**config.mk**
```make
export PLATFORM = ihp-sg13g2
export DESIGN_NAME = tree_node_gather
export DESIGN_NICKNAME = d
export VERILOG_FILES = /design/src/rtl/tree_node_gather.sv
export SDC_FILE = /design/constraint.sdc
export NUM_CORES = 1
export LEC_CHECK = 0
export BUFFER_PORTS_ARGS = -buffer_cell sg13g2_buf_2
export CAP_MARGIN = 20
export CORE_MARGIN = 35
export CORE_UTILIZATION = 60
export DETAILED_ROUTE_END_ITERATION = 8
export GPL_TIMING_DRIVEN = 0
export PLACE_DENSITY = 0.88
export SYNTH_ARGS = -nofsm -noshare
export SYNTH_HDL_FRONTEND = slang
export SYNTH_SLANG_ARGS = --single-unit
```
**constraint.sdc**
```tcl
create_clock -name clk -period 4.5 [get_ports clk]
set_input_delay 0.225 -clock clk [delete_from_list [all_inputs] [get_ports clk]]
set_output_delay 0.225 -clock clk [all_outputs]
set_load 0.02 [all_outputs]
```
**src/rtl/tree_node_gather.sv**
```systemverilog
// Fan-in hierarchy node: round-robin gathers NUM_CHILD child streams into a 2-entry FIFO
// and emits one {idx, data} stream upward. Define TREE_NODE_GATHER_PARITY_EN to add m_par.
module tree_node_gather #(
  parameter int NUM_CHILD = 5,
  parameter int DATA_W    = 16,
  parameter int IDX_W     = 3
) (
  input  logic                        clk,
  input  logic                        rst,
  input  logic [NUM_CHILD-1:0]        c_valid,
  output logic [NUM_CHILD-1:0]        c_ready,
  input  logic [NUM_CHILD*DATA_W-1:0] c_data,
  output logic                        m_valid,
  input  logic                        m_ready,
  output logic [DATA_W-1:0]           m_data,
  output logic [IDX_W-1:0]            m_idx,
  output logic [31:0]                 beat_cnt
`ifdef TREE_NODE_GATHER_PARITY_EN
  ,
  output logic                        m_par
`endif
);

  logic [1:0]        count_q, count_d;
  logic [IDX_W-1:0]  rr_ptr_q, rr_ptr_d;
  logic [DATA_W-1:0] head_data_q, head_data_d, tail_data_q, tail_data_d;
  logic [IDX_W-1:0]  head_idx_q, head_idx_d, tail_idx_q, tail_idx_d;
  logic [31:0]       beat_cnt_q, beat_cnt_d;
`ifdef TREE_NODE_GATHER_PARITY_EN
  logic              head_par_q, head_par_d, tail_par_q, tail_par_d;
  logic              push_par;
`endif

  logic              space;
  logic              grant_found;
  logic [IDX_W-1:0]  grant_idx;
  logic [IDX_W-1:0]  cand;
  int                sum;
  logic              push, pop;
  logic [DATA_W-1:0] push_data;

  // Round-robin scan starting at rr_ptr; rst gates every handshake off.
  always_comb begin
    space       = (count_q < 2'd2);
    grant_found = 1'b0;
    grant_idx   = '0;
    cand        = '0;
    sum         = 0;
    c_ready     = '0;
    for (int k = 0; k < NUM_CHILD; k++) begin
      sum = int'(rr_ptr_q) + k;
      if (sum >= NUM_CHILD) sum = sum - NUM_CHILD;
      cand = IDX_W'(sum);
      if (!grant_found && c_valid[cand]) begin
        grant_found = 1'b1;
        grant_idx   = cand;
      end
    end
    if (grant_found && space && !rst) c_ready[grant_idx] = 1'b1;
  end

  assign m_valid   = (count_q != 2'd0) && !rst;
  assign m_data    = head_data_q;
  assign m_idx     = head_idx_q;
  assign beat_cnt  = beat_cnt_q;
  assign push      = |c_ready;
  assign pop       = m_valid && m_ready;
  assign push_data = c_data[grant_idx*DATA_W +: DATA_W];
`ifdef TREE_NODE_GATHER_PARITY_EN
  assign push_par  = ^{grant_idx, push_data};
  assign m_par     = head_par_q;
`endif

  always_comb begin
    count_d     = count_q;
    rr_ptr_d    = rr_ptr_q;
    head_data_d = head_data_q;
    head_idx_d  = head_idx_q;
    tail_data_d = tail_data_q;
    tail_idx_d  = tail_idx_q;
    beat_cnt_d  = beat_cnt_q + 32'(pop);
`ifdef TREE_NODE_GATHER_PARITY_EN
    head_par_d  = head_par_q;
    tail_par_d  = tail_par_q;
`endif
    if (push) begin
      if (grant_idx == IDX_W'(NUM_CHILD - 1)) rr_ptr_d = '0;
      else                                     rr_ptr_d = grant_idx + IDX_W'(1);
    end
    // Head holds its last value when the FIFO drains to empty.
    case ({push, pop})
      2'b10: begin
        count_d = count_q + 2'd1;
        if (count_q == 2'd0) begin
          head_data_d = push_data;
          head_idx_d  = grant_idx;
`ifdef TREE_NODE_GATHER_PARITY_EN
          head_par_d  = push_par;
`endif
        end else begin
          tail_data_d = push_data;
          tail_idx_d  = grant_idx;
`ifdef TREE_NODE_GATHER_PARITY_EN
          tail_par_d  = push_par;
`endif
        end
      end
      2'b01: begin
        count_d = count_q - 2'd1;
        if (count_q == 2'd2) begin
          head_data_d = tail_data_q;
          head_idx_d  = tail_idx_q;
`ifdef TREE_NODE_GATHER_PARITY_EN
          head_par_d  = tail_par_q;
`endif
        end
      end
      2'b11: begin
        head_data_d = push_data;
        head_idx_d  = grant_idx;
`ifdef TREE_NODE_GATHER_PARITY_EN
        head_par_d  = push_par;
`endif
      end
      default: ;
    endcase
  end

  always_ff @(posedge clk) begin
    if (rst) begin
      count_q     <= '0;
      rr_ptr_q    <= '0;
      head_data_q <= '0;
      head_idx_q  <= '0;
      tail_data_q <= '0;
      tail_idx_q  <= '0;
      beat_cnt_q  <= '0;
`ifdef TREE_NODE_GATHER_PARITY_EN
      head_par_q  <= 1'b0;
      tail_par_q  <= 1'b0;
`endif
    end else begin
      count_q     <= count_d;
      rr_ptr_q    <= rr_ptr_d;
      head_data_q <= head_data_d;
      head_idx_q  <= head_idx_d;
      tail_data_q <= tail_data_d;
      tail_idx_q  <= tail_idx_d;
      beat_cnt_q  <= beat_cnt_d;
`ifdef TREE_NODE_GATHER_PARITY_EN
      head_par_q  <= head_par_d;
      tail_par_q  <= tail_par_d;
`endif
    end
  end

endmodule

```
* Yosys cells after proc, flatten, opt, wreduce, memory -nomap -nowiden
Cells that the tools add are included.
Word-level totals: flip-flop bits (word level) 75, bits of input ports 88
Cells by class: $add $sub $neg 13, order comparisons 13, equal/unequal tests 7, shift operators 1, muxes and demuxes 36, bitwise operators 1, reduce and logical (&&, ||, !) cells 21
Operators by type and width (count):
- 80-bit by 8-bit indexed part select with 16-bit output | 1
- 16-bit case mux with 3 select lines | 1
- 3-bit 2-to-1 mux | 13
- 32-bit by 1-bit adder with 32-bit output | 1
- 16-bit 2-to-1 mux | 2
- 3-bit by 4-bit less-than comparator with 1-bit output (second input constant) | 6
- 4-bit by 3-bit greater-or-equal comparator with 1-bit output (second input constant) | 4
- 1-bit binary-select mux with 3-bit select | 5
- 3-bit subtractor (second input constant) | 5
- 1-bit 2-to-1 mux | 11
- 1-bit logical AND | 9
- 3-bit case mux with 3 select lines | 1
- 3-bit by 2-bit adder with 4-bit output (second input constant) | 2
- 2-bit == test (second input constant) | 3
- 1-bit logical NOT | 5
- 5-bit 2-to-1 mux | 1
- 5-bit OR reduction | 1
- 3-bit by 1-bit adder with 4-bit output (second input constant) | 1
- 3-bit by 3-bit adder with 4-bit output (second input constant) | 1
- 2-bit != test (second input constant) | 2
- 2-bit case mux with 2 select lines | 1
- 2-bit nonzero test | 2
- 3-bit by 1-bit adder with 3-bit output (second input constant) | 1
- 1-bit demux with 3-bit select | 1
- 12 further kinds | 12

* Logic depth before layout (Yosys ltp)
Gate-level depths: netlist of run 1.
depth after elaboration 26, gate-level depth with buffers 15, mapped depth without buffers 9

* Least setup slack after synthesis of run 1
OpenSTA, ideal clock, no wires.
kind reg2reg, start point register beat_cnt_q[0] (netlist: beat_cnt[0]), end point register beat_cnt_q[30] (netlist: beat_cnt[30]), library setup time 0.124 ns, arrival time 1.851 ns, required time 4.376 ns, slack 2.525 ns, stages on the path, launching flop included 11, path buffers 1, period minus slack after synthesis 1.975 ns, path through dfrbpq_1 nand3_1 nor4_2 nand4_1 nor4_2 and4_1 buf_2 nand4_1 nor3_1 xnor2_1 nor2_1
On the way: word-level cells in the longest chain between the ends 1
RTL lines:
- start, declared | RTL line 28 | logic [31:0] beat_cnt_q, beat_cnt_d;
- start signal, assigned | RTL line 149 | beat_cnt_q <= beat_cnt_d;
- 32-bit by 1-bit adder with 32-bit output | RTL line 81 | beat_cnt_d = beat_cnt_q + 32'(pop);
Every way passes these cells. A chain may end at the register's enable or synchronous reset.

* Worst setup path in the final report of run 1
start point register rr_ptr_q[1], end point output port c_ready[0]
On the way: word-level cells in the longest chain between the ends 22, elaborated cells on any way between the ends 55, classes of those cells 9 x add/sub; 7 x order compare; 28 x mux; 11 x reduce/logical
RTL lines:
- start, declared | RTL line 25 | logic [IDX_W-1:0] rr_ptr_q, rr_ptr_d;
- start signal, assigned | RTL line 144 | rr_ptr_q <= rr_ptr_d;
- parallel branches: the longest is 21 deep, another holds 3-bit by 1-bit adder with 4-bit output
- 5-bit 2-to-1 mux * | RTL line 59 | if (grant_found && space && !rst) c_ready[grant_idx] = 1'b1;
- end, declared | RTL line 11 | output logic [NUM_CHILD-1:0] c_ready,
Mark *: on every way between the ends. The select of a mux whose other input is x is not followed.

==> results of run 1 <==
-- critical path, stage by stage, from the launching register on --
cell and delay, ns:
sg13g2_dfrbpq_1 0.17, sg13g2_buf_4 0.07, sg13g2_buf_1 0.15, sg13g2_buf_4 0.12, sg13g2_buf_1 0.14, sg13g2_and2_1 0.10
sg13g2_nor4_1 0.21, sg13g2_nor2_1 0.12, sg13g2_a221oi_1 0.14, sg13g2_buf_1 0.16, sg13g2_a21o_1 0.15, sg13g2_buf_1 0.09
sg13g2_buf_2 0.10, sg13g2_buf_1 0.22, sg13g2_buf_1 0.19, sg13g2_buf_1 0.29, sg13g2_nor2b_1 0.11, sg13g2_and3_1 0.10
sg13g2_buf_2 0.10
-- kinds of logic (layout without fill, tap and decap cells) --
family          count (synthesis)  count (layout)  share of synthesized area
compound gates                106             106                     0.1232
xor+xnor                       36              36                    0.05404
simple gates                  227             227                     0.2047
flops                          75              75                     0.3800
mux                            57              57                     0.1420
buf+inv                       140             336                    0.09532
other cells                     1              75                  0.0007505
-- report_power, final --
part | total (mW) | internal [mW] | switching, mW
Combinational | 1.56 | 0.769 | 0.786
Clock | 0.457 | 0.271 | 0.185
Sequential | 1.14 | 1.09 | 0.0462
Total | 3.15 | 2.13 | 1.02
-- flip-flops by register name (all words and copies together), names as in the netlist --
name and flops:
m_idx 3, m_data 16, beat_cnt 32, tail_idx_q 3, count_q 2, rr_ptr_q 3, tail_data_q 16
-- Yosys cell counts --
| library cell | n | area [sq um] |
|---|---|---|
| sg13g2_nor4_1 | 6 | 65.32 |
| sg13g2_buf_2 | 21 | 190.5 |
| sg13g2_and2_1 | 28 | 254.0 |
| sg13g2_dfrbpq_1 | 75 | 3674 |
| sg13g2_or2_1 | 1 | 9.072 |
| sg13g2_xor2_1 | 16 | 232.2 |
| sg13g2_nand2b_1 | 4 | 36.29 |
| sg13g2_nand2_1 | 62 | 450.0 |
| sg13g2_inv_1 | 93 | 506.2 |
| sg13g2_mux4_1 | 17 | 647.7 |
| sg13g2_xnor2_1 | 20 | 290.3 |
| sg13g2_nor3_2 | 1 | 16.33 |
| sg13g2_nor3_1 | 27 | 244.9 |
| sg13g2_and4_1 | 1 | 14.52 |
| sg13g2_buf_1 | 21 | 152.4 |
| sg13g2_nand3_1 | 11 | 99.79 |
| sg13g2_nor2_1 | 50 | 362.9 |
| sg13g2_mux2_1 | 40 | 725.8 |
| sg13g2_nand3b_1 | 4 | 50.80 |
| sg13g2_nor4_2 | 4 | 87.09 |
| sg13g2_o21ai_1 | 14 | 127.0 |
| sg13g2_nor2_2 | 3 | 32.66 |
| sg13g2_buf_4 | 5 | 72.58 |
| sg13g2_nor2b_1 | 15 | 136.1 |
| sg13g2_nand4_1 | 4 | 43.55 |
| sg13g2_a21oi_1 | 30 | 272.2 |
| sg13g2_or3_1 | 4 | 50.80 |
| sg13g2_a221oi_1 | 22 | 319.3 |
| sg13g2_tiehi | 1 | 7.258 |
| sg13g2_a22oi_1 | 19 | 206.1 |
| sg13g2_and3_1 | 2 | 25.40 |
| sg13g2_a21o_1 | 21 | 266.7 |
-- stage by stage --
| stage | total power [mW] | area (sq um) |
|---|---|---|
| 2_1_floorplan | 2.245 | 10210 |
| 3_3_place_gp | 2.554 | 11480 |
| 3_5_place_dp | 2.682 | 11720 |
| 4_1_cts | 3.143 | 12140 |
| 5_1_grt | 3.288 | 12140 |
| 6_report | 3.149 | 12140 |
-- worst paths after layout --
path                     from               to  slack [ns]
setup reg to reg  rr_ptr_q[1]        m_data[3]        1.41
setup / recovery  rr_ptr_q[1]       c_ready[0]        1.19
hold / removal     c_data[78]  tail_data_q[14]        0.09
hold reg to reg      m_idx[2]         m_idx[2]        0.30
-- metal layers --
layer | routed length (um) | global-route usage
Metal5 | 5 | 0
Metal4 | 1943 | 0.006195
Metal3 | 11070 | 0.1341
Metal2 | 14060 | 0.2365
-- final cells by class --
type                       instances  area [sq um]  area share
sequential                        75          3674      0.3026
clock buffer                      17         391.9     0.03227
clock inverter                     5         27.22    0.002241
tie                               75         544.3     0.04482
inverter                          93         506.2     0.04169
buffer                            47         415.5     0.03421
multi-input combinational        426          5068      0.4173
timing repair buffer             174          1517      0.1249
==> out/results.txt, run 1 <==
Initial core utilization: 0.6309. The time the worst path needs with I/O delays and setup was 3.312 ns; the utilization after layout was 0.7923. The actual transition at the worst max-transition pin is 0.4305 ns, and the final setup violation count is 0.

The clock drives 75 sinks. The final layout contains routed wiring with a total length of 27080 um. TritonCTS built the clock tree.

The run gives 32 as the unique cell type count in the Yosys netlist. During I/O placement, the number of pins put on the boundary was 145. For the post-synthesis cell area, the log shows 9671 sq um. The number of cells on the worst hold path is 3.

The flow ran to the end, but the final reports show violations. The layout-stage area growth over the synthesis result was 25.57%. Type of the worst min-delay path: in2reg.

For the final RePlAce weighted congestion, the log shows 0.5908. Of all nets on the critical path, the largest fanout is 8. The library cell used most frequently in the layout, excluding fill and tap cells, is sg13g2_buf_2. The tightest hold path in the finished design has a slack of 0.09414 ns. In this run the remaining antenna-violating nets after routing total 0. The total track usage was 0.09142.

The tools report the part of the Yosys area used for sequential elements as 0.3800. The worst slew margin relative to its limit was 0.8283. The logs give 0 for the number of design rule violations left after detail routing and 17 for the pin count of the biggest net entering global routing. Measured along the x axis, the die boundary spans 197.0 um. The post-cts resize count is 0, and the number of filler cells placed in the layout is 610. VDD sags by at most 5.215 mV. The total number of nets in the final design was 997. Area of the die: 38790 sq um.

Filler-free cell count of the finished design: 912. Power spread over the standard cell area amounts to 259.3 nW/um^2. In the routed layout, each cell is associated on average with a via count of 6.046. The final period utilization is 0.7359. For the number of cells after detailed placement, the log shows 890. For the clock latency on the worst-skew pair, the log shows 0.33 ns.

Counting flops and latches in the post-synthesis netlist gives 75. The initial antenna violation count is 0, and the floorplan die height is 197.0 um. The run gives 1 as the max-fanout violation count. Data arrives at the worst endpoint at 3.09 ns.

For this run, the detailed router's first-pass iteration total came to 5. STA classifies the critical path startpoint as a register. In the layout the commonest cells are sg13g2_buf_2, sg13g2_inv_1, sg13g2_dfrbpq_1, sg13g2_tiehi, sg13g2_nand2_1. The run gives 0 as the number of max-capacitance violations reported. The fraction of final layout cells sized beyond drive strength 1 works out to 0.2094. The tools report the type of element capturing the critical path as an output port. In this run the standard cell core region covers 15330 sq um. The flow inserted 0 tap cells. The total vias in the final route is 5514, and the detailed router's first-iteration violation count is 497. The final setup TNS is 0 ns, and the final hold violation count is 0.

The count of buffers added by post-CTS timing repair for setup came out at 0. Critical setup path kind: reg2out. The first global-routing pass estimated 40540 um of wire.

In this run the tool buffered the top-level ports with 140 buffer cells. The number of pins exceeding their max-slew limit in the final report is 0. The run gives 283.0 nW as the static leakage power.

The worst reg2reg path depth came out at 19. Setup repair after global routing left no endpoint under its margin. After global routing the overflow that remains totals 0.

The final reports fail on fanout limit. No sink is reached through more buffers than the 2 on the longest clock path. The standard-cell row count came out at 32. A synthesized cell averages 15.06 sq um. Timing analysis after detailed placement gives a worst setup slack of 1.459 ns.

The average detailed-routed wire length per instance was 29.69 um. The worst clock skew was 0.004581 ns; the via count of the first global-routing pass was 5503. STA puts the critical path data required time at 4.28 ns.

After clock tree synthesis, the flow added hold-fix buffers numbering 0. The count of warnings emitted by yosys is 1, and the TritonCTS buffer count is 17. For this run, the top clock speed supported by timing is 302.0 MHz. The H-tree level count is 4. 0 antenna diodes ended up in the layout. After legalization and detailed placement, the total HPWL measured 22430 um.

Clock slew seen by the registers of the worst setup and hold paths: 0.03 ns. In the post-route analysis, the smallest setup slack over all paths is 1.188 ns. In this run the clock root is driven by a sg13g2_buf_4. In the synthesized netlist, the number of instances is 642.
Power figures use the tool's default switching activity.
==> inputs of run 2 (changes only) <==
- ABC_AREA: not set -> 1
- CORE_UTILIZATION: 60 -> 49
- PLACE_DENSITY: 0.88 -> 0.79
- clock period: 4.5 -> 2.87 ns (I/O delays scaled with it)
==> run 2 against run 1 <==
  * The flow still finishes with violations (fanout limit)
  * Sequential power increased by 61%
  * Hold slack got worse by 0.0036 ns
  * Synthesized area fell by 12%
  * Sequential cell count unchanged
  * Core utilization decreased by 13 points
  * Largest power group unchanged
==> out/results.txt, run 2 <==
The main combinational cell family by area after synthesis was simple AND/OR/NAND/NOR gates. The run gives 0 as the total grt overflow. Entering global routing, the biggest net connects 17 pins. The actual transition at the worst max-transition pin was 0.2511 ns.

The region available for standard cell placement spans 16960 sq um. The sum of buffers and inverters on the critical path was 9. Overall power consumption after layout is estimated at 5.722 mW. After synthesis, the most frequently instantiated cells are sg13g2_nand2_1, sg13g2_nor2_1, sg13g2_a21oi_1, sg13g2_dfrbpq_1, sg13g2_inv_1. The area share of the leading cell type in the synthesized netlist is 0.4300. From bottom edge to top edge, the die measures 202.1 um. The TritonCTS buffer count was 17. The final hold violation count is 0.

The logs give 0 for the diode insertion count for antenna repair and 0.07543 for the total track usage. The compound-cell area share of the yosys netlist came out at 0.1340. The floorplan step defined a die boundary enclosing 40820 sq um. Utilization after layout: 0.6625.

The most common cell after layout, fill and taps aside was sg13g2_buf_2. The pre-antenna-repair detailed-routing pass consisted of 4 iterations. The logs give 0.5036 for the initial core utilization and 4 for the H-tree level count. The final setup TNS is 0 ns, and the final RePlAce weighted congestion is 0.5631.

The worst setup path is captured at a register. The largest single stage delay on the critical path is 0.21 ns. Summed over all nets, the half-perimeter wirelength after detailed placement is 20150 um.

Summed over all nets, the switching power comes to 2.384 mW. Power density over the cells: 509.1 nW/um^2. The logs give 0 for the number of pins exceeding their max-slew limit in the final report and 8544 sq um for the post-synthesis cell area. The simple-gate area share of the yosys netlist was 0.3515; the detailed router's first-iteration violation count was 414. The tools report the global-route wire length before repair as 35190 um.

Master of the slowest instance on the critical path: sg13g2_o21ai_1. Setup repair after global routing could not meet its margin everywhere. The run finished, with violations left. The clock slew seen by the registers of the worst setup and hold paths is 0.03 ns. Setup violations remaining at the end of the flow were counted as 0.

The total number of nets in the final design is 1043, and the time the worst path needs with I/O delays and setup is 2.675 ns. The checks that failed: fanout limit. The floorplan has 34 rows.

The max-fanout violation count was 1; the total vias in the final route was 5205. For the number of design rule violations left after detail routing, the log shows 0. During I/O placement, the number of pins put on the boundary was 145. Across the run, the number of max-cap violations was 0. The worst setup path is of the reg2reg kind.

The tools report the count of warnings emitted by yosys as 1. Each instance of the synthesized netlist takes up on average 12.66 sq um. The part of the Yosys area used for sequential elements is 0.4300.

Vias per cell: 5.433. The synthesized-area fraction occupied by xor and xnor cells is 0.003398. Layout-stage area growth over the synthesis result: 31.54%.

The detail route stage leaves a number of antenna-violating nets equal to 0. The most used flip-flop cell after synthesis is sg13g2_dfrbpq_1. The data arrival time of the critical path was 2.88 ns; the final period utilization was 0.9320.

The min-delay analysis places its worst path in the category in2reg. By area the synthesized netlist is led by sg13g2_dfrbpq_1, sg13g2_nand2_1, sg13g2_a21oi_1. The initial antenna violation count is 0. Derived from the worst setup path, the maximum achievable clock frequency is 373.8 MHz.

Clock tree synthesis selected as its root buffer the cell sg13g2_buf_4. The fraction of power spent switching nets was 0.4166; the clock share of power was 0.124. The most numerous cell type found on the critical path is sg13g2_nand2_1.

The maximum fanout count along the critical path works out to 8. The synthesized design spends more area on one cell type than any other, namely sg13g2_dfrbpq_1. Startpoint type of the worst setup path: a register.

For the static leakage power, the log shows 408.1 nW. Unique cell type count in the Yosys netlist: 27. The die extent in x is 202.1 um. The dominant cell by count in the synthesized netlist was sg13g2_nand2_1. For the share of power burned in registers, the log shows 0.322. The signal on the critical path passes through buf_2, buf_2, inv_1, o21ai_1, nand2b_1, nand3b_1, nand2_1, nand2_1, nand2b_1, nor2_2, inv_1, nor2b_2, nand2_1, o21ai_1, buf_1, nand2_2, inv_1, buf_2, buf_1, buf_1, a21oi_1, nand2_1, a21oi_1.

Critical path required time: 3.07 ns. At the placement stage, the worst setup path has a slack of -0.2763 ns. The library cells used most frequently in the layout, excluding fill and tap cells, are sg13g2_buf_2, sg13g2_nand2_1, sg13g2_nor2_1. For the worst slew margin relative to its limit, the log shows 0.8998. Via count of the first global-routing pass: 4946. On the final layout, the worst clock skew is 0.004061 ns.

Internal power consumption: 3.338 mW. TritonCTS built the clock tree. The worst-case IR drop observed on VDD is 12.72 mV. The longest clock path from root to sink contains 2 buffers. Mux cell area share after synthesis: 0.

The register with the most flip-flops in the layout has 32 of them. The run gives 0.1951 ns as the post-layout worst setup margin. In the synthesized netlist, the number of instances is 675. The clock latency on the worst-skew pair was 0.33 ns; the register bit total from synthesis was 75. After detailed routing, the average wire length per cell comes to 24.98 um. The design received a total of 0 well taps at floorplan. The tree built by TritonCTS fans out to 75 sinks. Fraction of final layout cells sized beyond drive strength 1: 0.2182. Total length of routed wires: 23930 um. The combinational power share was 0.554. Input and output buffers added on the ports amount to 143. Broken down by cell family, the worst path's largest delay share belongs to buffers and inverters.
[run 2: path summary, 6_finish.rpt]
path | end | cells past startpoint | from | slack [ns]
max | m_data[11] | 23 | rr_ptr_q[2] | 0.20
min | tail_data_q[1] | 4 | c_data[65] | 0.09
max reg2reg | m_data[11] | 23 | rr_ptr_q[2] | 0.20
min reg2reg | tail_data_q[8] | 2 | tail_data_q[8] | 0.30
[run 2: area by class of cell]
| type | instances | area, sq um |
|---|---|---|
| Clock inverter | 5 | 27.22 |
| Sequential cell | 75 | 3674 |
| Multi-Input combinational cell | 490 | 4224 |
| Inverter | 76 | 417.3 |
| Tie cell | 75 | 544.3 |
| Timing Repair Buffer | 189 | 1704 |
| Buffer | 31 | 255.8 |
| Clock buffer | 17 | 391.9 |
| Fill cell | 945 | 5726 |
[run 2: logic make-up (layout without fill, tap and decap cells)]
| family | Yosys count | after routing |
|---|---|---|
| simple gates | 363 | 363 |
| flops | 75 | 75 |
| other cells | 1 | 75 |
| buf+inv | 109 | 318 |
| compound gates | 125 | 125 |
| xor+xnor | 2 | 2 |
[run 2: per-stage QoR]
stage | std cells | cell area (sq um) | hold WS, ns
2_1_floorplan | 749 | 9081 | 0.2700
3_3_place_gp | 892 | 10380 | 0.2838
3_5_place_dp | 923 | 10600 | 0.2650
4_1_cts | 945 | 11060 | 0.08151
5_1_grt | 958 | 11240 | 0.07791
6_report | 958 | 11240 | 0.09055
[run 2: worst register-to-register path: stages, from the launching register on]
cell	delay, ns
sg13g2_dfrbpq_1	0.18
sg13g2_buf_2	0.08
sg13g2_buf_2	0.13
sg13g2_inv_1	0.13
sg13g2_o21ai_1	0.21
sg13g2_nand2b_1	0.09
sg13g2_nand3b_1	0.06
sg13g2_nand2_1	0.05
sg13g2_nand2_1	0.05
sg13g2_nand2b_1	0.11
sg13g2_nor2_2	0.13
sg13g2_inv_1	0.06
sg13g2_nor2b_2	0.07
sg13g2_nand2_1	0.06
sg13g2_o21ai_1	0.15
sg13g2_buf_1	0.12
sg13g2_nand2_2	0.08
sg13g2_inv_1	0.09
sg13g2_buf_2	0.15
sg13g2_buf_1	0.11
sg13g2_buf_1	0.18
sg13g2_a21oi_1	0.11
sg13g2_nand2_1	0.05
sg13g2_a21oi_1	0.07
[run 2: repair_timing]
item,in CTS,in global routing
cloned,0,0
hold endpoints to repair,1,0
setup buffers,0,13
pin swaps,0,9
hold buffers,1,0
gates resized for setup,9,21
setup endpoints to repair,27,48
[run 2: power by group through the flow]
stage	Combinational [mW]	Clock (mW)	Sequential (mW)
after floorplan	1.92	0	1.91
after global placement	2.75	0	1.85
after detailed placement	2.95	0	1.86
after CTS	3.00	0.719	1.84
final	3.17	0.707	1.84
after global routing	3.53	0.756	1.86
[run 2: routing by layer]
| metal | wire length, um | part of all wire | GRT usage |
|---|---|---|---|
| Metal4 | 936 | 0.039 | 0.001783 |
| Metal2 | 13870 | 0.58 | 0.2044 |
| Metal5 | 0 | 0 | 0 |
| Metal3 | 9121 | 0.38 | 0.1062 |
==> inputs of run 3 (changes only) <==
- CORE_UTILIZATION: 49 -> 54
- PLACE_DENSITY: 0.79 -> 0.82
- clock period: 2.87 -> 3 ns (I/O delays scaled with it)
==> run 3 against run 2 <==
  * The run still ends with fanout limit unresolved
  * Routed wire length up 1.2%
  * Hold slack better by 0.0038 ns
  * Clock skew up 0.0022 ns
  * Cell count down 0.31%
  * Clock-buffer cell count unchanged
  * Combinational power down 6.3%
  * Clock power down 5.0%
  * Critical path depth down 3
  * Sequential share of layout area up 0.23 points
  * Total power down 5.7%
  * Critical endpoint is now c_ready[0]
  * Largest power group unchanged
  * Highest routed layer is now Metal5
==> out/results.txt, run 3 (synthesized netlist as in run 2, its figures left out) <==
The run finished, with violations left. The final reports fail on fanout limit. The die covers 38330 sq um. The first global-routing pass estimated 35910 um of wire. The total vias in the final route was 5315. The average detailed-routed wire length per instance was 25.35 um; the core outline area was 15150 sq um. Routability-driven placement finished with a final weighted congestion of 0.5006. The tools report the total track usage as 0.08173. For the number of max-capacitance violations reported, the log shows 0. The type of the worst min-delay path is in2reg.

Traced cell by cell, the critical path runs through buf_2, xnor2_1, buf_2, buf_1, a21oi_2, nand2_1, nand3b_1, nand2_1, nand2_1, nand2b_1, nor2_2, a221oi_1, o21ai_1, or2_1, buf_1, buf_2, inv_1, nand3_1, nor2_1, buf_2. The worst setup path is captured at an output port. For this run, design rule violations remaining after detail routing come to 0. The diode insertion count for antenna repair was 0; the first-pass iteration count of the detailed router was 5. The run gives 2 as the maximum number of buffers from clock root to sink. The library cells used most frequently in the layout, excluding fill and tap cells, are sg13g2_buf_2, sg13g2_nand2_1, sg13g2_nor2_1. The total overflow left after global routing is 0. Clock latency on the worst-skew pair: 0.33 ns.

The fraction of final layout cells sized beyond drive strength 1 is 0.2084. The path with the worst hold slack has its endpoint at tail_data_q[10]. In this design, the stage delay of the slowest critical-path cell is 0.19 ns. In this run the vertical extent of the chip is 195.8 um. The post-placement worst setup slack was -0.1027 ns. Dividing the detail-routed via count by the number of cells gives 5.565. The via count of the first global-routing pass was 5039.

Counting stages on the worst path, the most repeated cell is sg13g2_buf_2. Total number of nets in the final design: 1040. The startpoint identified for the worst hold timing path is c_data[74]. Final period utilization: 0.9196. The actual transition at the worst max-transition pin is 0.2194 ns, and the placed wire-length estimate after detailed placement is 20540 um. After filler insertion, the fill cell instance count of the layout stands at 756. TritonCTS created 17 clock buffers.

The initial core utilization came out at 0.5638. For the number of well taps, the log shows 0. The die extent in x was 195.8 um.

The clock slew seen by the registers of the worst setup and hold paths is 0.03 ns, and the data arrival time of the critical path is 2.61 ns. For the worst slew margin relative to its limit, the log shows 0.9125. The worst hold path passes through 4 cells.

The tools report the largest voltage drop on the vdd net as 12.34 mV. The cell family with the largest share of critical-path delay was simple AND/OR/NAND/NOR gates. The most common cell after layout, fill and taps aside is sg13g2_buf_2. Setup slack on the worst reg-to-reg path comes out at 0.26 ns. The number of pins exceeding their max-slew limit in the final report is 0, and the H-tree level count is 4. The logs give 0 for the initial antenna violation count and 0.09430 ns for the minimum hold slack.

The utilization after layout is 0.7365. Across the routed clock network, the largest skew measured is 0.006288 ns. The number of clock sinks seen by CTS is 75, and the pin count of the biggest net entering global routing is 17. The total length of routed wires is 24210 um. STA classifies the critical path startpoint as a register.

The worst register-to-register path begins at rr_ptr_q[0]. The standard-cell row count came out at 32. Setup repair after global routing left no endpoint under its margin. The sum of buffers and inverters on the critical path works out to 7. The tools report the capturing point of the worst reg2reg path as m_idx[1]. The detailed router's first-iteration violation count was 434; the total non-filler cell area in the finished layout was 11160 sq um. The power density over the cells was 483.7 nW/um^2. Of all nets on the critical path, the largest fanout is 8. After detailed placement, the total cell area comes to 10610 sq um.

The time the worst path needs with I/O delays and setup was 2.759 ns; the post-layout worst setup margin was 0.2412 ns. Pin placement for this block handled 145 I/O pins. Port buffering added 143 buffers. Relative to the synthesized area, the layout overhead comes to 30.62%.

The final hold violation count is 0, and the number of flip-flops under the largest register name is 32. TritonCTS built the clock tree. Critical setup path kind: reg2out. For the worst flop-to-flop path, the logic depth is 23. The maximum clock rate was 362.5 MHz. Registers take 3674 sq um. The final setup violation count came out at 0. The run gives 0 as the post-route antenna net violation count. The tree is rooted in a sg13g2_buf_4. Data on the critical path is required at its endpoint by 2.85 ns. Master of the slowest instance on the critical path: sg13g2_or2_1. In this run the static leakage power is 306.4 nW. Summing all multi-input logic gate instances after layout gives 4213 sq um. The max-fanout violation count was 1.
run 3: area by class of cell:
| type | instances | area share |
|---|---|---|
| flip-flops and latches | 75 | 0.3292 |
| clock buffers | 17 | 0.03512 |
| repair buffers | 185 | 0.1458 |
| clock inverters | 5 | 0.002439 |
| multi-input cells | 490 | 0.3775 |
| inverters | 76 | 0.03755 |
| tie cells | 75 | 0.04877 |
| plain buffers | 32 | 0.02357 |
run 3: per-stage QoR:
step | power (mW) | cells | TNS (ns)
final | 5.398 | 955 | 0
after global placement | 4.398 | 892 | 0
after global routing | 5.814 | 955 | 0
after floorplan | 3.670 | 749 | 0
after detailed placement | 4.619 | 924 | -0.3800
after CTS | 5.323 | 948 | 0
run 3: tightest hold or removal path, delay by kind of cell:
kind	cells	cell delay [ns]
and+or+nand+nor	2	0.13
buffers and inverters	1	0.06
AOI/OAI and AO/OA	1	0.05
run 3: worst max path at each step:
stage / depth (start not counted) / start / to
floorplan: 14 / count_q[0] / beat_cnt[31]
global placement: 24 / rr_ptr_q[2] / m_data[11]
detailed placement: 26 / rr_ptr_q[2] / m_data[10]
CTS: 20 / rr_ptr_q[2] / c_ready[0]
global route: 23 / rr_ptr_q[0] / c_ready[2]
finish: 20 / rr_ptr_q[0] / c_ready[0]
run 3: metal layers:
metal | GRT usage | vias to the layer above | share of wire | routed length, um
Metal1 | - | 2718 | - | -
Metal5 | 0 | - | 0.0012 | 30
Metal2 | 0.2274 | 2384 | 0.59 | 14180
Metal3 | 0.1093 | 211 | 0.36 | 8626
Metal4 | 0.003127 | 2 | 0.057 | 1378
run 3: what timing repair did:
item | in CTS | in global routing
endpoints found under the setup margin | 12 | 37
hold buffers | 1 | 0
setup buffers | 1 | 8
gates resized for setup | 3 | 16
pin swaps | 1 | 4
hold endpoints to repair | 1 | 0
run 3: where the power goes:
part | total, mW | internal (mW) | switching [mW]
clock network | 0.672 | 0.406 | 0.266
logic | 2.97 | 1.02 | 1.94
registers | 1.76 | 1.69 | 0.0716
total | 5.40 | 3.12 | 2.28
